--- src/rtl/ct_decrypt_seq_pkg.sv ---
// Shared types and constants for the sequential ciphertext decryptor.
// Slot datapath helpers live here so a parallel decryptor can reuse them.
package ct_decrypt_seq_pkg;

    localparam int N_SLOTS = 4;
    localparam int W       = 16;
    localparam int Q       = 4096;
    localparam int DELTA   = 256;
    localparam int T       = Q / DELTA;
    localparam int PW      = $clog2(T);
    localparam int DSH     = $clog2(DELTA);
    localparam int KW      = (N_SLOTS > 1) ? $clog2(N_SLOTS) : 1;

    typedef logic [W-1:0]               word_t;
    typedef word_t [N_SLOTS-1:0]        vec_t;
    typedef logic [PW-1:0]              pt_word_t;
    typedef pt_word_t [N_SLOTS-1:0]     pt_t;

    typedef struct packed {
        vec_t a;
        vec_t b;
    } ct_t;

    typedef enum logic [1:0] {
        S_IDLE = 2'd0,
        S_RUN  = 2'd1,
        S_DONE = 2'd2
    } state_t;

    // Constant-modulus reduction of a full-width product into [0,Q).
    function automatic word_t mod_q(input logic [2*W-1:0] v);
        logic [2*W-1:0] r;
        r = v % (2*W)'(Q);
        return r[W-1:0];
    endfunction

endpackage

--- src/rtl/ct_decrypt_seq_slot_decode.sv ---
// Combinational decode of one slot: m = round(((b - a*s) mod Q) / DELTA) mod T.
module slot_decode
    import ct_decrypt_seq_pkg::*;
(
    input  word_t    a,
    input  word_t    b,
    input  word_t    s,
    output pt_word_t m
);

    logic [2*W-1:0] prod;
    word_t          p;
    logic [W:0]     x;
    logic [W:0]     y;

    assign prod = {{W{1'b0}}, a} * {{W{1'b0}}, s};
    assign p    = mod_q(prod);

    // W+1 bits so that b + Q cannot overflow when Q == 2^W.
    assign x = (b >= p) ? ({1'b0, b} - {1'b0, p})
                        : ({1'b0, b} + (W+1)'(Q) - {1'b0, p});
    assign y = x + (W+1)'(DELTA / 2);

    // T is a power of two, so truncation implements the final mod T wrap.
    assign m = pt_word_t'(y >> DSH);

endmodule

--- src/rtl/ct_decrypt_seq.sv ---
// Sequential decryptor: captures one ciphertext and key, decodes one slot per
// clock through a single shared slot datapath, then holds the plaintext.
module ct_decrypt_seq
    import ct_decrypt_seq_pkg::*;
(
    input  logic   clk,
    input  logic   rst,
    input  logic   in_valid,
    output logic   in_ready,
    input  ct_t    in_ct,
    input  vec_t   in_sk,
    output logic   out_valid,
    input  logic   out_ready,
    output pt_t    out_pt,
    output state_t dbg_state
);

    // Handshake: a transfer happens on a rising edge where valid && ready are
    // both high; valid never waits on ready, and ready comes only from state.
    state_t          state;
    ct_t             ct_q;
    vec_t            sk_q;
    logic [KW-1:0]   k;
    pt_word_t        slot_m;

    slot_decode u_slot (
        .a (ct_q.a[k]),
        .b (ct_q.b[k]),
        .s (sk_q[k]),
        .m (slot_m)
    );

    assign in_ready  = (state == S_IDLE) && !rst;
    assign out_valid = (state == S_DONE);
    assign dbg_state = state;

    always_ff @(posedge clk) begin
        if (rst) begin
            state  <= S_IDLE;
            k      <= '0;
            out_pt <= '0;
            ct_q   <= '0;
            sk_q   <= '0;
        end else begin
            case (state)
                S_IDLE: begin
                    if (in_valid) begin
                        ct_q  <= in_ct;
                        sk_q  <= in_sk;
                        k     <= '0;
                        state <= S_RUN;
                    end
                end
                S_RUN: begin
                    out_pt[k] <= slot_m;
                    if (k == KW'(N_SLOTS - 1)) begin
                        state <= S_DONE;
                    end else begin
                        k <= k + 1'b1;
                    end
                end
                S_DONE: begin
                    if (out_ready) begin
                        state <= S_IDLE;
                    end
                end
                default: state <= S_IDLE;
            endcase
        end
    end

endmodule
--- config.mk ---
export PLATFORM = asap7
export DESIGN_NAME = ct_decrypt_seq
export DESIGN_NICKNAME = d
export VERILOG_FILES = /design/src/rtl/ct_decrypt_seq_pkg.sv /design/src/rtl/ct_decrypt_seq_slot_decode.sv /design/src/rtl/ct_decrypt_seq.sv
export SDC_FILE = /design/constraint.sdc
export NUM_CORES = 1
export LEC_CHECK = 0
export ABC_AREA = 1
export BUFFER_PORTS_ARGS = -buffer_cell BUFx2_ASAP7_75t_R
export CELL_PAD_IN_SITES_DETAIL_PLACEMENT = 2
export CELL_PAD_IN_SITES_GLOBAL_PLACEMENT = 2
export CORE_MARGIN = 1.5
export CORE_UTILIZATION = 30
export CORNER = WC
export DETAILED_ROUTE_END_ITERATION = 8
export PLACE_DENSITY_LB_ADDON = 0.2
export RECOVER_POWER = 50
export SETUP_SLACK_MARGIN = 5.0
export SYNTH_ARGS = -nofsm -noshare
export SYNTH_HDL_FRONTEND = slang
export SYNTH_SLANG_ARGS = --single-unit
--- constraint.sdc ---
# times in ps, capacitances in fF
create_clock -name clk -period 1661 [get_ports clk]
set_input_delay 166.1 -clock clk [delete_from_list [all_inputs] [get_ports clk]]
set_output_delay 166.1 -clock clk [all_outputs]
set_load 1 [all_outputs]
--- asap7_excerpts/config.mk ---
# From asap7/config.mk (excerpt)
# The design's config.mk overrides what is set with ?=.
export DONT_USE_CELLS          = *x1p*_ASAP7* *xp*_ASAP7*
export DONT_USE_CELLS          += SDF* ICG*
export IO_PLACER_H             ?= M4
export IO_PLACER_V             ?= M5
export PLACE_DENSITY ?= 0.60
export MIN_ROUTING_LAYER       ?= M2
export MIN_CLK_ROUTING_LAYER   ?= M4
export MAX_ROUTING_LAYER       ?= M7
--- asap7_excerpts/tech.lef ---
# From asap7/lef/asap7_tech_1x_201209.lef (excerpt)
LAYER M1
  TYPE ROUTING ;
  DIRECTION VERTICAL ;
  PITCH 0.036 ;
  WIDTH 0.018 ;
END M1
LAYER M2
  TYPE ROUTING ;
  DIRECTION HORIZONTAL ;
  WIDTH 0.018 ;
  PITCH 0.045 0.036 ;
END M2
LAYER M3
  TYPE ROUTING ;
  DIRECTION VERTICAL ;
  PITCH 0.036 ;
  WIDTH 0.018 ;
END M3
LAYER M4
  TYPE ROUTING ;
  DIRECTION HORIZONTAL ;
  PITCH 0.048 ;
  WIDTH 0.024 ;
END M4
LAYER M5
  TYPE ROUTING ;
  DIRECTION VERTICAL ;
  PITCH 0.048 ;
  WIDTH 0.024 ;
END M5
LAYER M6
  TYPE ROUTING ;
  DIRECTION HORIZONTAL ;
  PITCH 0.064 ;
  WIDTH 0.032 ;
END M6
LAYER M7
  TYPE ROUTING ;
  DIRECTION VERTICAL ;
  PITCH 0.064 ;
  WIDTH 0.032 ;
  TYPE ROUTING ;
  DIRECTION VERTICAL ;
END M7
# From asap7/lef/asap7sc7p5t_28_R_1x_220121a.lef (excerpt)
SITE asap7sc7p5t
  CLASS CORE ;
  SIZE 0.054 BY 0.270 ;
END asap7sc7p5t
--- asap7_excerpts/setRC.tcl ---
# From asap7/setRC.tcl (excerpt)
# kohm/um and fF/um, for estimates until the routed wires are extracted.
set_layer_rc -layer M2 -resistance 4.62311E-02 -capacitance 1.84542E-01
set_layer_rc -layer M3 -resistance 3.63251E-02 -capacitance 1.53955E-01
set_layer_rc -layer M4 -resistance 2.03083E-02 -capacitance 1.89434E-01
set_layer_rc -layer M5 -resistance 1.93005E-02 -capacitance 1.71593E-01
set_layer_rc -layer M6 -resistance 1.18619E-02 -capacitance 1.76146E-01
set_layer_rc -layer M7 -resistance 1.25311E-02 -capacitance 1.47030E-01
set_wire_rc -signal -resistance 3.23151E-02 -capacitance 1.73323E-01
set_wire_rc -clock -resistance 5.13971E-02 -capacitance 1.44549E-01
--- asap7_excerpts/cells.lib ---
/* Excerpt of the cell library that the flow read, with its values unchanged. It holds, for a
   selection of cell families, the type with the most instances after synthesis (run 1). Some cells
   of the worst setup path after synthesis (run 1) are included. Delay tables are given for some
   arcs of that path. Of an arc's conditions, only those that set its delay on the path are kept.
   All files have the units and conditions of the first. Other cells, attributes and tables are
   omitted. */
/* asap7/lib/NLDM/asap7sc7p5t_AO_RVT_SS_nldm_211120.lib.gz */
library (asap7sc7p5t_AO_RVT_SS_nldm_211120) {
  delay_model : table_lookup;
  capacitive_load_unit (1,ff);
  leakage_power_unit : "1pW";
  time_unit : "1ps";
  voltage_unit : "1V";
  nom_temperature : 100;
  nom_voltage : 0.63;
  operating_conditions (PVT_0P63V_100C) {
    process : 1;
    temperature : 100;
    voltage : 0.63;
  }
  lu_table_template (delay_template_7x7_x1) {
    variable_1 : input_net_transition;
    variable_2 : total_output_net_capacitance;
  }
  cell (AO32x1_ASAP7_75t_R) {
    area : 0.11664;
    pin (Y) {
      direction : output;
      function : "(A1 * A2 * A3) + (B1 * B2)";
      timing () {
        related_pin : "A2";
        timing_sense : positive_unate;
        timing_type : combinational;
        when : "(A1 * A3 * B1 * !B2)";
        cell_fall (delay_template_7x7_x1) {
          index_1 ("5, 10, 20, 40, 80, 160, 320");
          index_2 ("0.72, 1.44, 2.88, 5.76, 11.52, 23.04, 46.08");
          values ( \
            "41.8006, 47.0483, 55.658, 70.8119, 99.2564, 155.191, 266.732", \
            "43.2386, 48.4851, 57.1221, 72.2628, 100.717, 156.662, 268.142", \
            "45.7238, 50.9727, 59.6455, 74.7935, 103.249, 159.201, 270.685", \
            "50.6026, 55.8392, 64.5135, 79.6802, 108.129, 164.089, 275.574", \
            "59.4623, 64.8919, 73.6724, 88.9261, 117.401, 173.128, 284.937", \
            "72.3703, 78.1328, 87.3687, 102.96, 131.582, 187.598, 299.077", \
            "90.577, 96.8854, 106.79, 123.065, 152.171, 208.424, 320.248" \
          );
        }
      }
    }
    pin (A1) {
      direction : input;
      capacitance : 0.466978;
      rise_capacitance : 0.464106;
      fall_capacitance : 0.466978;
    }
    pin (A2) {
      direction : input;
      capacitance : 0.382854;
      rise_capacitance : 0.382854;
      fall_capacitance : 0.380172;
    }
    pin (A3) {
      direction : input;
      capacitance : 0.431154;
      rise_capacitance : 0.431154;
      fall_capacitance : 0.427334;
    }
    pin (B1) {
      direction : input;
      capacitance : 0.415392;
      rise_capacitance : 0.415392;
      fall_capacitance : 0.415157;
    }
    pin (B2) {
      direction : input;
      capacitance : 0.373094;
      rise_capacitance : 0.373094;
      fall_capacitance : 0.368904;
    }
  }
}
/* asap7/lib/NLDM/asap7sc7p5t_INVBUF_RVT_SS_nldm_220122.lib.gz */
library (asap7sc7p5t_INVBUF_RVT_SS_nldm_211120) {
  cell (BUFx2_ASAP7_75t_R) {
    area : 0.0729;
    leakage_power () {
      value : 1885.9;
    }
    pin (Y) {
      direction : output;
      function : "A";
    }
    pin (A) {
      direction : input;
      capacitance : 0.5065;
      rise_capacitance : 0.5065;
      fall_capacitance : 0.506375;
    }
  }
}
/* asap7/lib/NLDM/asap7sc7p5t_OA_RVT_SS_nldm_211120.lib.gz */
library (asap7sc7p5t_OA_RVT_SS_nldm_211120) {
  lu_table_template (delay_template_7x7_x1) {
    variable_1 : input_net_transition;
    variable_2 : total_output_net_capacitance;
  }
  cell (OAI21x1_ASAP7_75t_R) {
    area : 0.11664;
    pin (Y) {
      direction : output;
      function : "(!A1 * !A2) + (!B)";
      timing () {
        related_pin : "A1";
        timing_sense : negative_unate;
        timing_type : combinational;
        cell_rise (delay_template_7x7_x1) {
          index_1 ("5, 10, 20, 40, 80, 160, 320");
          index_2 ("0.72, 1.44, 2.88, 5.76, 11.52, 23.04, 46.08");
          values ( \
            "15.1121, 19.7883, 28.9971, 47.2945, 83.7666, 156.639, 302.286", \
            "16.5229, 21.1769, 30.4519, 48.7132, 85.1922, 158.079, 303.734", \
            "19.5484, 24.2141, 33.5061, 51.8059, 88.3018, 161.168, 306.681", \
            "24.8917, 30.4295, 39.6214, 58.0573, 94.6198, 167.424, 312.977", \
            "31.8561, 39.0261, 51.4414, 71.398, 107.616, 180.421, 324.972", \
            "40.9658, 50.5657, 66.8712, 93.0214, 134.208, 206.731, 351.596", \
            "53.2179, 65.57, 86.8311, 121.583, 175.307, 259.489, 403.246" \
          );
        }
      }
    }
    pin (A1) {
      direction : input;
      capacitance : 1.02824;
      rise_capacitance : 1.02824;
      fall_capacitance : 1.01848;
    }
    pin (A2) {
      direction : input;
      capacitance : 0.874367;
      rise_capacitance : 0.874367;
      fall_capacitance : 0.872499;
    }
    pin (B) {
      direction : input;
      capacitance : 1.16756;
      rise_capacitance : 1.16664;
      fall_capacitance : 1.16756;
    }
  }
}
/* asap7/lib/NLDM/asap7sc7p5t_SEQ_RVT_SS_nldm_220123.lib */
library (asap7sc7p5t_SEQ_RVT_SS_nldm_220123) {
  cell (DFFHQNx1_ASAP7_75t_R) {
    area : 0.2916;
    leakage_power () {
      value : 3148.24;
    }
    pin (QN) {
      direction : output;
      function : "IQN";
    }
    pin (CLK) {
      direction : input;
      capacitance : 0.446638;
      rise_capacitance : 0.446567;
      fall_capacitance : 0.446638;
    }
    pin (D) {
      direction : input;
      capacitance : 0.524726;
      rise_capacitance : 0.524726;
      fall_capacitance : 0.518657;
    }
    ff (IQN,IQNN) {
      clocked_on : "CLK";
      next_state : "!D";
    }
  }
}
/* asap7/lib/NLDM/asap7sc7p5t_SIMPLE_RVT_SS_nldm_211120.lib.gz */
library (asap7sc7p5t_SIMPLE_RVT_SS_nldm_211120) {
  cell (NAND2x1_ASAP7_75t_R) {
    area : 0.08748;
    leakage_power () {
      value : 1019.9;
    }
    pin (Y) {
      direction : output;
      function : "(!A) + (!B)";
    }
    pin (A) {
      direction : input;
      capacitance : 0.924899;
      rise_capacitance : 0.924899;
      fall_capacitance : 0.89242;
    }
    pin (B) {
      direction : input;
      capacitance : 0.924444;
      rise_capacitance : 0.924352;
      fall_capacitance : 0.924444;
    }
  }
}
Cells and area after synthesis (run 1), for the excerpt's cell types
- instances and area (library cell ; number ; area (um2)):
    NAND2x1 ; 177 ; 15.484
    BUFx2 ; 172 ; 12.539
    DFFHQNx1 ; 164 ; 47.822
    OAI21x1 ; 43 ; 5.016
    AO32x1 ; 10 ; 1.166
    types not in the excerpt (30) ; 780 ; 78.805
    all cells ; 1346 ; 160.832

Slew, load and delay along the worst setup path after synthesis (run 1)
OpenSTA, ideal clock, no wires.
- path kind: reg-to-reg
- clock arrival at the launching flip-flop: 0.0 ps
- arcs (library cell ; timing arc ; edge in and out ; input slew (ps) ; fanout ; output load (fF) ; cell delay (ps)):
    DFFHQNx1 ; CLK->QN ; rise->fall ; 0.0 ; 1 ; 2.17 ; 82.1
    BUFx12f ; A->Y ; fall->fall ; 47.7 ; 6 ; 7.55 ; 38.9
    INVx6 ; A->Y ; fall->rise ; 15.5 ; 2 ; 4.35 ; 13.3
    BUFx12f ; A->Y ; rise->rise ; 14.9 ; 10 ; 9.89 ; 27.4
    BUFx12f ; A->Y ; rise->rise ; 19.1 ; 10 ; 7.90 ; 27.6
    BUFx2 ; A->Y ; rise->rise ; 16.7 ; 10 ; 7.68 ; 49.8
    NAND2x1 ; B->Y ; rise->fall ; 59.7 ; 1 ; 0.38 ; 17.2
    AO32x1 ; A2->Y ; fall->fall ; 19.5 ; 1 ; 0.51 ; 44.0
    BUFx2 ; A->Y ; fall->fall ; 16.6 ; 8 ; 5.23 ; 42.8
    AND2x2 ; B->Y ; fall->fall ; 33.0 ; 1 ; 1.84 ; 39.7
    FAx1 ; B->CON ; fall->rise ; 18.4 ; 1 ; 0.58 ; 33.0
    FAx1 ; CON->SN ; rise->fall ; 51.2 ; 1 ; 0.58 ; 24.9
    (+13 left out) ; n/a ; n/a ; n/a ; n/a ; n/a ; n/a
    INVx1 ; A->Y ; fall->rise ; 37.7 ; 2 ; 1.84 ; 28.8
    NOR2x1 ; A->Y ; rise->fall ; 35.7 ; 2 ; 1.11 ; 24.7
    INVx1 ; A->Y ; fall->rise ; 24.1 ; 1 ; 0.49 ; 14.6
    AND2x2 ; B->Y ; rise->rise ; 15.5 ; 3 ; 2.18 ; 34.3
    AND2x2 ; B->Y ; rise->rise ; 23.7 ; 2 ; 1.60 ; 34.7
    INVx1 ; A->Y ; rise->fall ; 19.8 ; 1 ; 1.02 ; 14.9
    OAI21x1 ; A1->Y ; fall->rise ; 15.3 ; 3 ; 2.86 ; 32.0
    XOR2x2 ; A->Y ; rise->fall ; 53.7 ; 2 ; 2.70 ; 55.4
    NOR2x2 ; B->Y ; fall->rise ; 25.2 ; 2 ; 2.07 ; 20.0
    OAI21x1 ; B->Y ; rise->fall ; 26.7 ; 1 ; 0.85 ; 18.6
    XOR2x2 ; A->Y ; fall->fall ; 19.6 ; 4 ; 3.53 ; 51.4
    AOI21x1 ; A2->Y ; fall->rise ; 29.1 ; 1 ; 0.52 ; 19.2
- data arrival time: 1342.8 ps
- required time: 1631.0 ps
- setup slack: 288.2 ps

==> impl_metrics.toml, run 1 <==
[sta]
max_slew_margin_pct = -125
fin_crit_sh_pct = 91.0
fmax_ghz = 0.661
clock_skew_ps = 19.5
fin_tns_setup_ps = 0
fin_hold_ws_ps = 79.6
maxSlewViolCount = 269
final.min_clock_period_ps = 1512
setup_viol = 0
worstMarginPinSlew_ps = 720
rsz0062_at_grt = "false"
finalHoldViolations = 0

[finish]
syn_to_final_growth_pct = 8.01
layout_common_cells = "NAND2x1, BUFx2, DFFHQNx1, INVx1, OA21x2"
n_fill_cell = 3026
fin_nets = 1594
final_area_um2 = 174
drive_gt1_share_pct = 40.1
antennaDiodeCount = 0

[setup_path]
cp-start-kind = "flip-flop"
max_stage_delay_ps = 119
crit_path_max_fanout = 48
crit_type = "flip-flop to flip-flop"
worstPathArrival_ps = 1601
endpoint_kind = "flip-flop"
crit_required_ps = 1750
cp_slowest_cell = "DFFHQNx3"
crit_top_cell = "INVx1"

[synthesis]
synthesis.area_um2 = 161
syn_inst = 1346
synth-seq-cells = 164
synth_nets = 1577
async_flop_share_pct = 0
synth-warning-count = 1
synthDistinctLibCells = 35
ys_seq_area_share_pct = 29.7
avgSynthCellArea_um2 = 0.119
synth_ff_type = "DFFHQNx1"

[clock_tree]
root_buffer = "BUFx8"
cts_buffers = 17
cts_hold_buf = 0
tritoncts = "built"
h-tree-depth = 4
ctsResizeCount = 0
clk_latency_ps = 127
clock-sinks = 164
cts_setup_buffers = 0
clock_path_buffers = 2
path_clk_slew_ps = 20

[status]
violations = "capacitance limit, slew limit"
run_status = "finished, violations left"

[floorplanning]
core-area_um2 = 530
pin_count = 216
initial_core_util_pct = 30.3
num_rows = 85
die_area_um2 = 684
die_y_um = 26.2
dieWidth_um = 26.2

[detailed_routing]
drtIter0Drc = 181
dr.pass1.iters = 4
routed_wirelength_um = 4040
vias = 10800
ant_nets = 0
drt-wirelength-per-cell_um = 2.62
drc = 0
viasPerCell = 7.00

[placement]
hpwl_um = 2990
placed_area_um2 = 165
gp_congestion = 0.529
portBuffers = 167

[global_route]
grt_pass1_wl_um = 6120
grt_usage_pct = 7.30
overflow = 0
grt_max_degree = 96
first_global_vias = 11000

[power]
powerDensity_mw_per_mm2 = 2230
peakVddDrop_mv = 1.05
p_leak_nw = 2110

[job]
cap_violations = 1

[worst_hold_path]
min_path_type = "input pin to flip-flop"
-- through the flow --
step / total power [W] / worst slack (ps) / utilization (%) / std cells
finish: 0.000387 / 149 / 32.8 / 1545
global route: 0.000403 / 71.1 / 32.8 / 1545
CTS: 0.000390 / 88.2 / 32.7 / 1542
detailed placement: 0.000263 / 91.4 / 31.1 / 1511
global placement: 0.000262 / 126 / 31.1 / 1511
floorplan: 0.000245 / 288 / - / 1346
-- synthesized netlist by cell type (9+ instances only) --
cell,number,area [um2]
OA21x2,104,10.6
XOR2x2,47,7.54
NAND2x1,177,15.5
AO21x1,90,7.87
AND3x1,9,0.787
XNOR2x2,10,1.60
DFFHQNx1,164,47.8
NOR2x2,9,1.31
OAI22x1,9,1.31
AOI21x1,48,5.60
BUFx2,172,12.5
OA211x2,99,11.5
INVx1,141,6.17
AO32x1,10,1.17
OAI21x1,43,5.02
AND2x2,50,4.37
NOR2x1,92,8.05
FAx1,35,7.14
-- state kept, by name (all words and copies together) (netlist names) --
signal	flops
k	2
ct_q	96
out_pt	16
dbg_state	2
sk_q	48
-- cells by family after synthesis --
kind of cell	Yosys count	share of synthesized area [%]
xor+xnor	58	5.79
compound gates	409	27.4
flops	164	29.7
buf+inv	329	12.9
fa+ha+maj	37	4.61
simple gates	349	19.6
-- critical path: cells and delay by family (launching register included) --
kind	cells	cell delay (ps)
flops	1	119
compound gates	9	314
buf+inv	9	302
fa+ha+maj	4	247
simple gates	8	286
xor+xnor	3	173
-- cell type report --
cell class              instances  area [um2]  share of cell area, %
multi-input cells             853        92.2                   53.1
flip-flops and latches        164        47.9                   27.6
repair buffers                180        13.3                   7.64
clock buffers                  27        8.21                   4.73
inverters                     147        6.59                   3.79
well taps                     170        4.96                   2.85
clock inverters                 4       0.612                  0.352
-- path summary, 6_finish.rpt --
| kind | from | to | slack, ps | depth (start not counted) |
|---|---|---|---|---|
| max | k[0] | out_pt[7] | 149 | 33 |
| min | in_sk[51] | sk_q[51] | 80 | 2 |
| max reg2reg | k[0] | out_pt[7] | 149 | 33 |
| min reg2reg | out_pt[8] | out_pt[8] | 99 | 2 |
-- per-layer routing --
layer | track usage (%) | wire length [um]
M2 | 15.6 | 1650
M3 | 15.1 | 2020
M4 | 2.13 | 188
M5 | 2.64 | 181
M6 | 0 | 0
M7 | 0 | 0
-- power by group --
part	internal, W	switching (W)
combinational	0.0000671	0.0000836
clock	0.0000850	0.0000418
sequential	0.000103	0.00000489
Power figures use the tool's default switching activity.
==> inputs of run 2 (changes only) <==
Settings changed: CORE_MARGIN 1.5 to unset.
==> run 2 against run 1 <==
Effect of this change: the flow still finishes with violations (capacitance limit, slew limit); routed wire length decreased by 3.4%; maximum frequency increased by 2.2%; sequential cell count unchanged; global-route usage increased by 0.35 points; clock skew decreased by 3.8 ps; via count decreased by 1.5%; setup slack improved by 32 ps; critical path depth decreased by 4; critical path type unchanged; largest cell class unchanged.
==> impl_metrics.toml, run 2 (synthesized netlist as in run 1, its figures left out) <==
[global_route]
grt_max_degree = 90
first_global_vias = 10800
grt_usage_pct = 7.65
overflow = 0
grt_pass1_wl_um = 6020

[setup_path]
crit_top_cell = "INVx1"
worstPathArrival_ps = 1571
max_stage_delay_ps = 121
rr_endpoint = "out_pt[15]"
cp_top_family = "compound AO/OA/AOI/OAI gates"
cp.depth = 29
reg2reg_depth = 29
crit_required_ps = 1752
endpoint_kind = "flip-flop"
cp-start-kind = "flip-flop"
path_buf_inv = 8
cp_slowest_cell = "DFFHQNx3"
endpoint = "out_pt[15]"
r2r_slack_ps = 181
crit_path_max_fanout = 52
cp-startpoint = "k[0]"
r2r-start = "k[0]"
crit_type = "flip-flop to flip-flop"

[clock_tree]
ctsResizeCount = 0
root_buffer = "BUFx8"
clock_path_buffers = 2
tritoncts = "built"
clk_latency_ps = 125
path_clk_slew_ps = 21
clock-sinks = 164
cts_hold_buf = 0
cts_buffers = 17
h-tree-depth = 4
cts_setup_buffers = 0

[sta]
fin_tns_setup_ps = 0
fin_crit_sh_pct = 89.1
fmax_ghz = 0.676
setup_viol = 0
max_slew_margin_pct = -148
worstMarginPinSlew_ps = 794
maxSlewViolCount = 196
rsz0062_at_grt = "false"
clock_skew_ps = 15.7
finalHoldViolations = 0
final.min_clock_period_ps = 1480

[power]
p_leak_nw = 2110
peakVddDrop_mv = 0.897
powerDensity_mw_per_mm2 = 2240

[job]
cap_violations = 1

[status]
violations = "capacitance limit, slew limit"
run_status = "finished, violations left"

[finish]
reg_top3 = "ct_q x96, sk_q x48, out_pt x16"
n_fill_cell = 3029
largest_register_ffs = 96
fin_nets = 1592
final_common_cell = "NAND2x1"
layout_common_cells = "NAND2x1, BUFx2, DFFHQNx1, INVx1, OA21x2"
antennaDiodeCount = 0
drive_gt1_share_pct = 40.0
final_area_um2 = 174
syn_to_final_growth_pct = 7.94
regMostFlops = "ct_q"

[floorplanning]
num_rows = 85
core-area_um2 = 530
dieWidth_um = 25.2
die_y_um = 25.2
pin_count = 216
die_area_um2 = 633
initial_core_util_pct = 30.3

[placement]
placed_area_um2 = 165
gp_congestion = 0.544
portBuffers = 167
hpwl_um = 2910

[worst_hold_path]
min_path_type = "input pin to flip-flop"

[detailed_routing]
routed_wirelength_um = 3910
drtIter0Drc = 162
vias = 10700
viasPerCell = 6.90
dr.pass1.iters = 4
top_layer = "M5"
ant_nets = 0
wl_m4_um = 148
wl_m2_um = 1670
drt-wirelength-per-cell_um = 2.53
drc = 0
dr_wl_m3_um = 1950
[run 2: changes by cell type in the layout (fill, tap and decap cells not counted), moves of 2 or more]
cell    before  now
BUFx10       2    0
INVx6        2    4
BUFx4f       2    4
INVx3        3    1
BUFx2      177  175
[run 2: metrics by stage]
| stage | hold WS, ps | worst slack (ps) | utilization (%) | cells | power [W] |
|---|---|---|---|---|---|
| after global placement | 98.6 | 178 | 31.1 | 1512 | 0.000262 |
| final | 80.3 | 181 | 32.7 | 1543 | 0.000388 |
| after global routing | 71.5 | 93.1 | 32.7 | 1543 | 0.000404 |
| after floorplan | 95.1 | 288 | - | 1346 | 0.000245 |
| after detailed placement | 98.5 | 178 | 31.1 | 1512 | 0.000263 |
| after CTS | 73.3 | 175 | 32.8 | 1543 | 0.000392 |
[run 2: metal layers]
layer  vias to the layer above  global-route usage, %
M5                           0                   2.50
M3                         308                   15.6
M2                        5988                   17.0
M1                        4236                      -
M4                         119                   2.02
M7                           -                      0
M6                           0                      0
[run 2: worst min path at each step]
stage | endpoint | slack (ps) | from | cells after the start
4_1_cts | ct_q[119] | 73 | in_ct[119] | 2
3_3_place_gp | out_pt[6] | 99 | out_pt[6] | 2
2_1_floorplan | out_pt[10] | 95 | out_pt[10] | 2
5_1_grt | sk_q[56] | 71 | in_sk[56] | 2
6_report | ct_q[119] | 80 | in_ct[119] | 2
3_5_place_dp | out_pt[10] | 98 | out_pt[10] | 2
[run 2: power breakdown]
group | switching, W | leakage [nW] | internal (W)
clock | 0.0000415 | 191 | 0.0000874
sequential | 0.00000490 | 459 | 0.000103
combinational | 0.0000832 | 1460 | 0.0000663
total | 0.000130 | 2110 | 0.000256
[run 2: final cells by class]
class | count | area, um2 | area share, %
Inverter | 147 | 6.59 | 3.80
Tap cell | 170 | 4.96 | 2.86
Clock buffer | 28 | 8.47 | 4.88
Timing Repair Buffer | 178 | 13.2 | 7.58
Sequential cell | 164 | 47.9 | 27.6
Multi-Input combinational cell | 853 | 92.2 | 53.1
Clock inverter | 3 | 0.350 | 0.202
==> inputs of run 3 (changes only) <==
Settings changed: CORE_MARGIN set to 2.5, HOLD_SLACK_MARGIN set to 3.0.
==> run 3 against run 2 <==
Effect of this change: the flow still finishes with violations (capacitance limit, slew limit); global-route usage shrank 1.2 points; final cell count hardly changed; die area increased by 25%; clock-buffer cell count shrank 4; sequential cell count did not move; clock skew rose by 1.0 ps; first-iteration DRC count grew 69%; combinational power hardly changed.
==> impl_metrics.toml, run 3 (synthesized netlist as in run 1, its figures left out) <==
[status]
run_status = "finished, violations left"
violations = "capacitance limit, slew limit"

[setup_path]
crit_path_max_fanout = 50
crit_required_ps = 1751
crit_top_cell = "INVx1"
max_stage_delay_ps = 152
reg2reg_depth = 32
worstPathArrival_ps = 1646
endpoint_kind = "flip-flop"
cp_top_family = "simple AND/OR/NAND/NOR gates"
cp.depth = 32
cp-start-kind = "flip-flop"
path_buf_inv = 8
cp_slowest_cell = "DFFHQNx3"
crit_type = "flip-flop to flip-flop"

[finish]
syn_to_final_growth_pct = 7.15
post-route-util_pct = 32.5
multi_input_area_um2 = 92.2
antennaDiodeCount = 0
drive_gt1_share_pct = 40.1
layout_common_cells = "NAND2x1, BUFx2, DFFHQNx1, INVx1, OA21x2"
n_fill_cell = 2993
final_area_um2 = 172
regArea_um2 = 47.9
final_common_cell = "NAND2x1"
fin_nets = 1592
regMostFlops = "ct_q"
largest_register_ffs = 96
reg_top3 = "ct_q x96, sk_q x48, out_pt x16"

[power]
swShare_pct = 35.1
seqPwrFrac_pct = 29.4
switchingPower_w = 0.000129
p_comb_share_pct = 40.6
p_int_w = 0.000237
pwr-share-clk_pct = 30.0
p_leak_nw = 2080
peakVddDrop_mv = 0.749
powerDensity_mw_per_mm2 = 2130

[placement]
gp_congestion = 0.537
hpwl_um = 3220
placed_area_um2 = 165
portBuffers = 167

[sta]
final.min_clock_period_ps = 1556
maxSlewViolCount = 183
finalHoldViolations = 0
rsz0062_at_grt = "false"
fmax_ghz = 0.643
clock_skew_ps = 16.7
setup_viol = 0
worstMarginPinSlew_ps = 838
fin_crit_sh_pct = 93.7
max_slew_margin_pct = -162
fin_tns_setup_ps = 0

[floorplanning]
die_area_um2 = 793
pin_count = 216
die_y_um = 28.2
num_rows = 85
initial_core_util_pct = 30.3
core-area_um2 = 530
dieWidth_um = 28.2

[clock_tree]
ctsResizeCount = 0
cts_hold_buf = 0
path_clk_slew_ps = 20
clk_latency_ps = 126
clock-sinks = 164
cts_setup_buffers = 0
cts_buffers = 17
root_buffer = "BUFx8"
tritoncts = "built"
clock_path_buffers = 2
h-tree-depth = 4

[global_route]
first_global_vias = 10800
overflow = 0
grt_usage_pct = 6.47
grt_pass1_wl_um = 6300
grt_max_degree = 82

[detailed_routing]
drt-wirelength-per-cell_um = 2.73
dr.pass1.iters = 4
routed_wirelength_um = 4210
vias = 10700
viasPerCell = 6.90
drtIter0Drc = 273
drc = 0
ant_nets = 0

[worst_hold_path]
hold_depth = 2
min_path_type = "input pin to flip-flop"

[job]
cap_violations = 1
[run 3: cell count changes in the layout (fill, tap and decap cells not counted), sizes merged]
| cell | change |
|---|---|
| BUF | -4 |
| INV | +4 |
| CKINVDC | +1 |
[run 3: path summary, 6_finish.rpt]
kind	start	endpoint	slack, ps
min	in_sk[19]	sk_q[19]	80
max	k[0]	out_pt[7]	105
max reg2reg	k[0]	out_pt[7]	105
min reg2reg	out_pt[2]	out_pt[2]	99
[run 3: stage by stage]
| step | worst slack, ps | hold WS (ps) | std cells | total power, W |
|---|---|---|---|---|
| 2_1_floorplan | 288 | 95.1 | 1346 | 0.000245 |
| 3_3_place_gp | 117 | 98.7 | 1512 | 0.000261 |
| 3_5_place_dp | 94.4 | 99.8 | 1512 | 0.000262 |
| 4_1_cts | 91.6 | 75.3 | 1544 | 0.000373 |
| 5_1_grt | 12.5 | 72.5 | 1544 | 0.000383 |
| 6_report | 105 | 79.7 | 1544 | 0.000368 |
[run 3: power groups by stage]
stage / registers [W] / clock network, W / logic, W
after global placement: 0.000111 / 0 / 0.000150
after CTS: 0.000108 / 0.000113 / 0.000152
after global routing: 0.000109 / 0.000116 / 0.000159
final: 0.000108 / 0.000110 / 0.000149
after floorplan: 0.000110 / 0 / 0.000135
after detailed placement: 0.000111 / 0 / 0.000151
[run 3: metal layers]
metal,wire length [um],global-route usage [%],up-vias
M2,1640,13.1,5974
M5,238,2.75,2
M1,-,-,4238
M6,0,0,0
M4,314,2.91,126
M7,0,0,-
M3,2010,12.8,314
[run 3: cell type report]
type	instances	area share [%]
timing repair buffer	178	7.61
tap	170	2.88
clock buffer	24	3.84
multi-input combinational	853	53.5
inverter	147	3.85
sequential	164	27.8
clock inverter	8	0.541
[run 3: worst reg2reg max path, delay by kind of cell, from the launching register on]
kind	cells	stage delay [ps]
buf+inv	8	302
xor+xnor	3	170
flops	1	152
fa+ha+maj	4	302
simple gates	9	346
compound gates	8	256
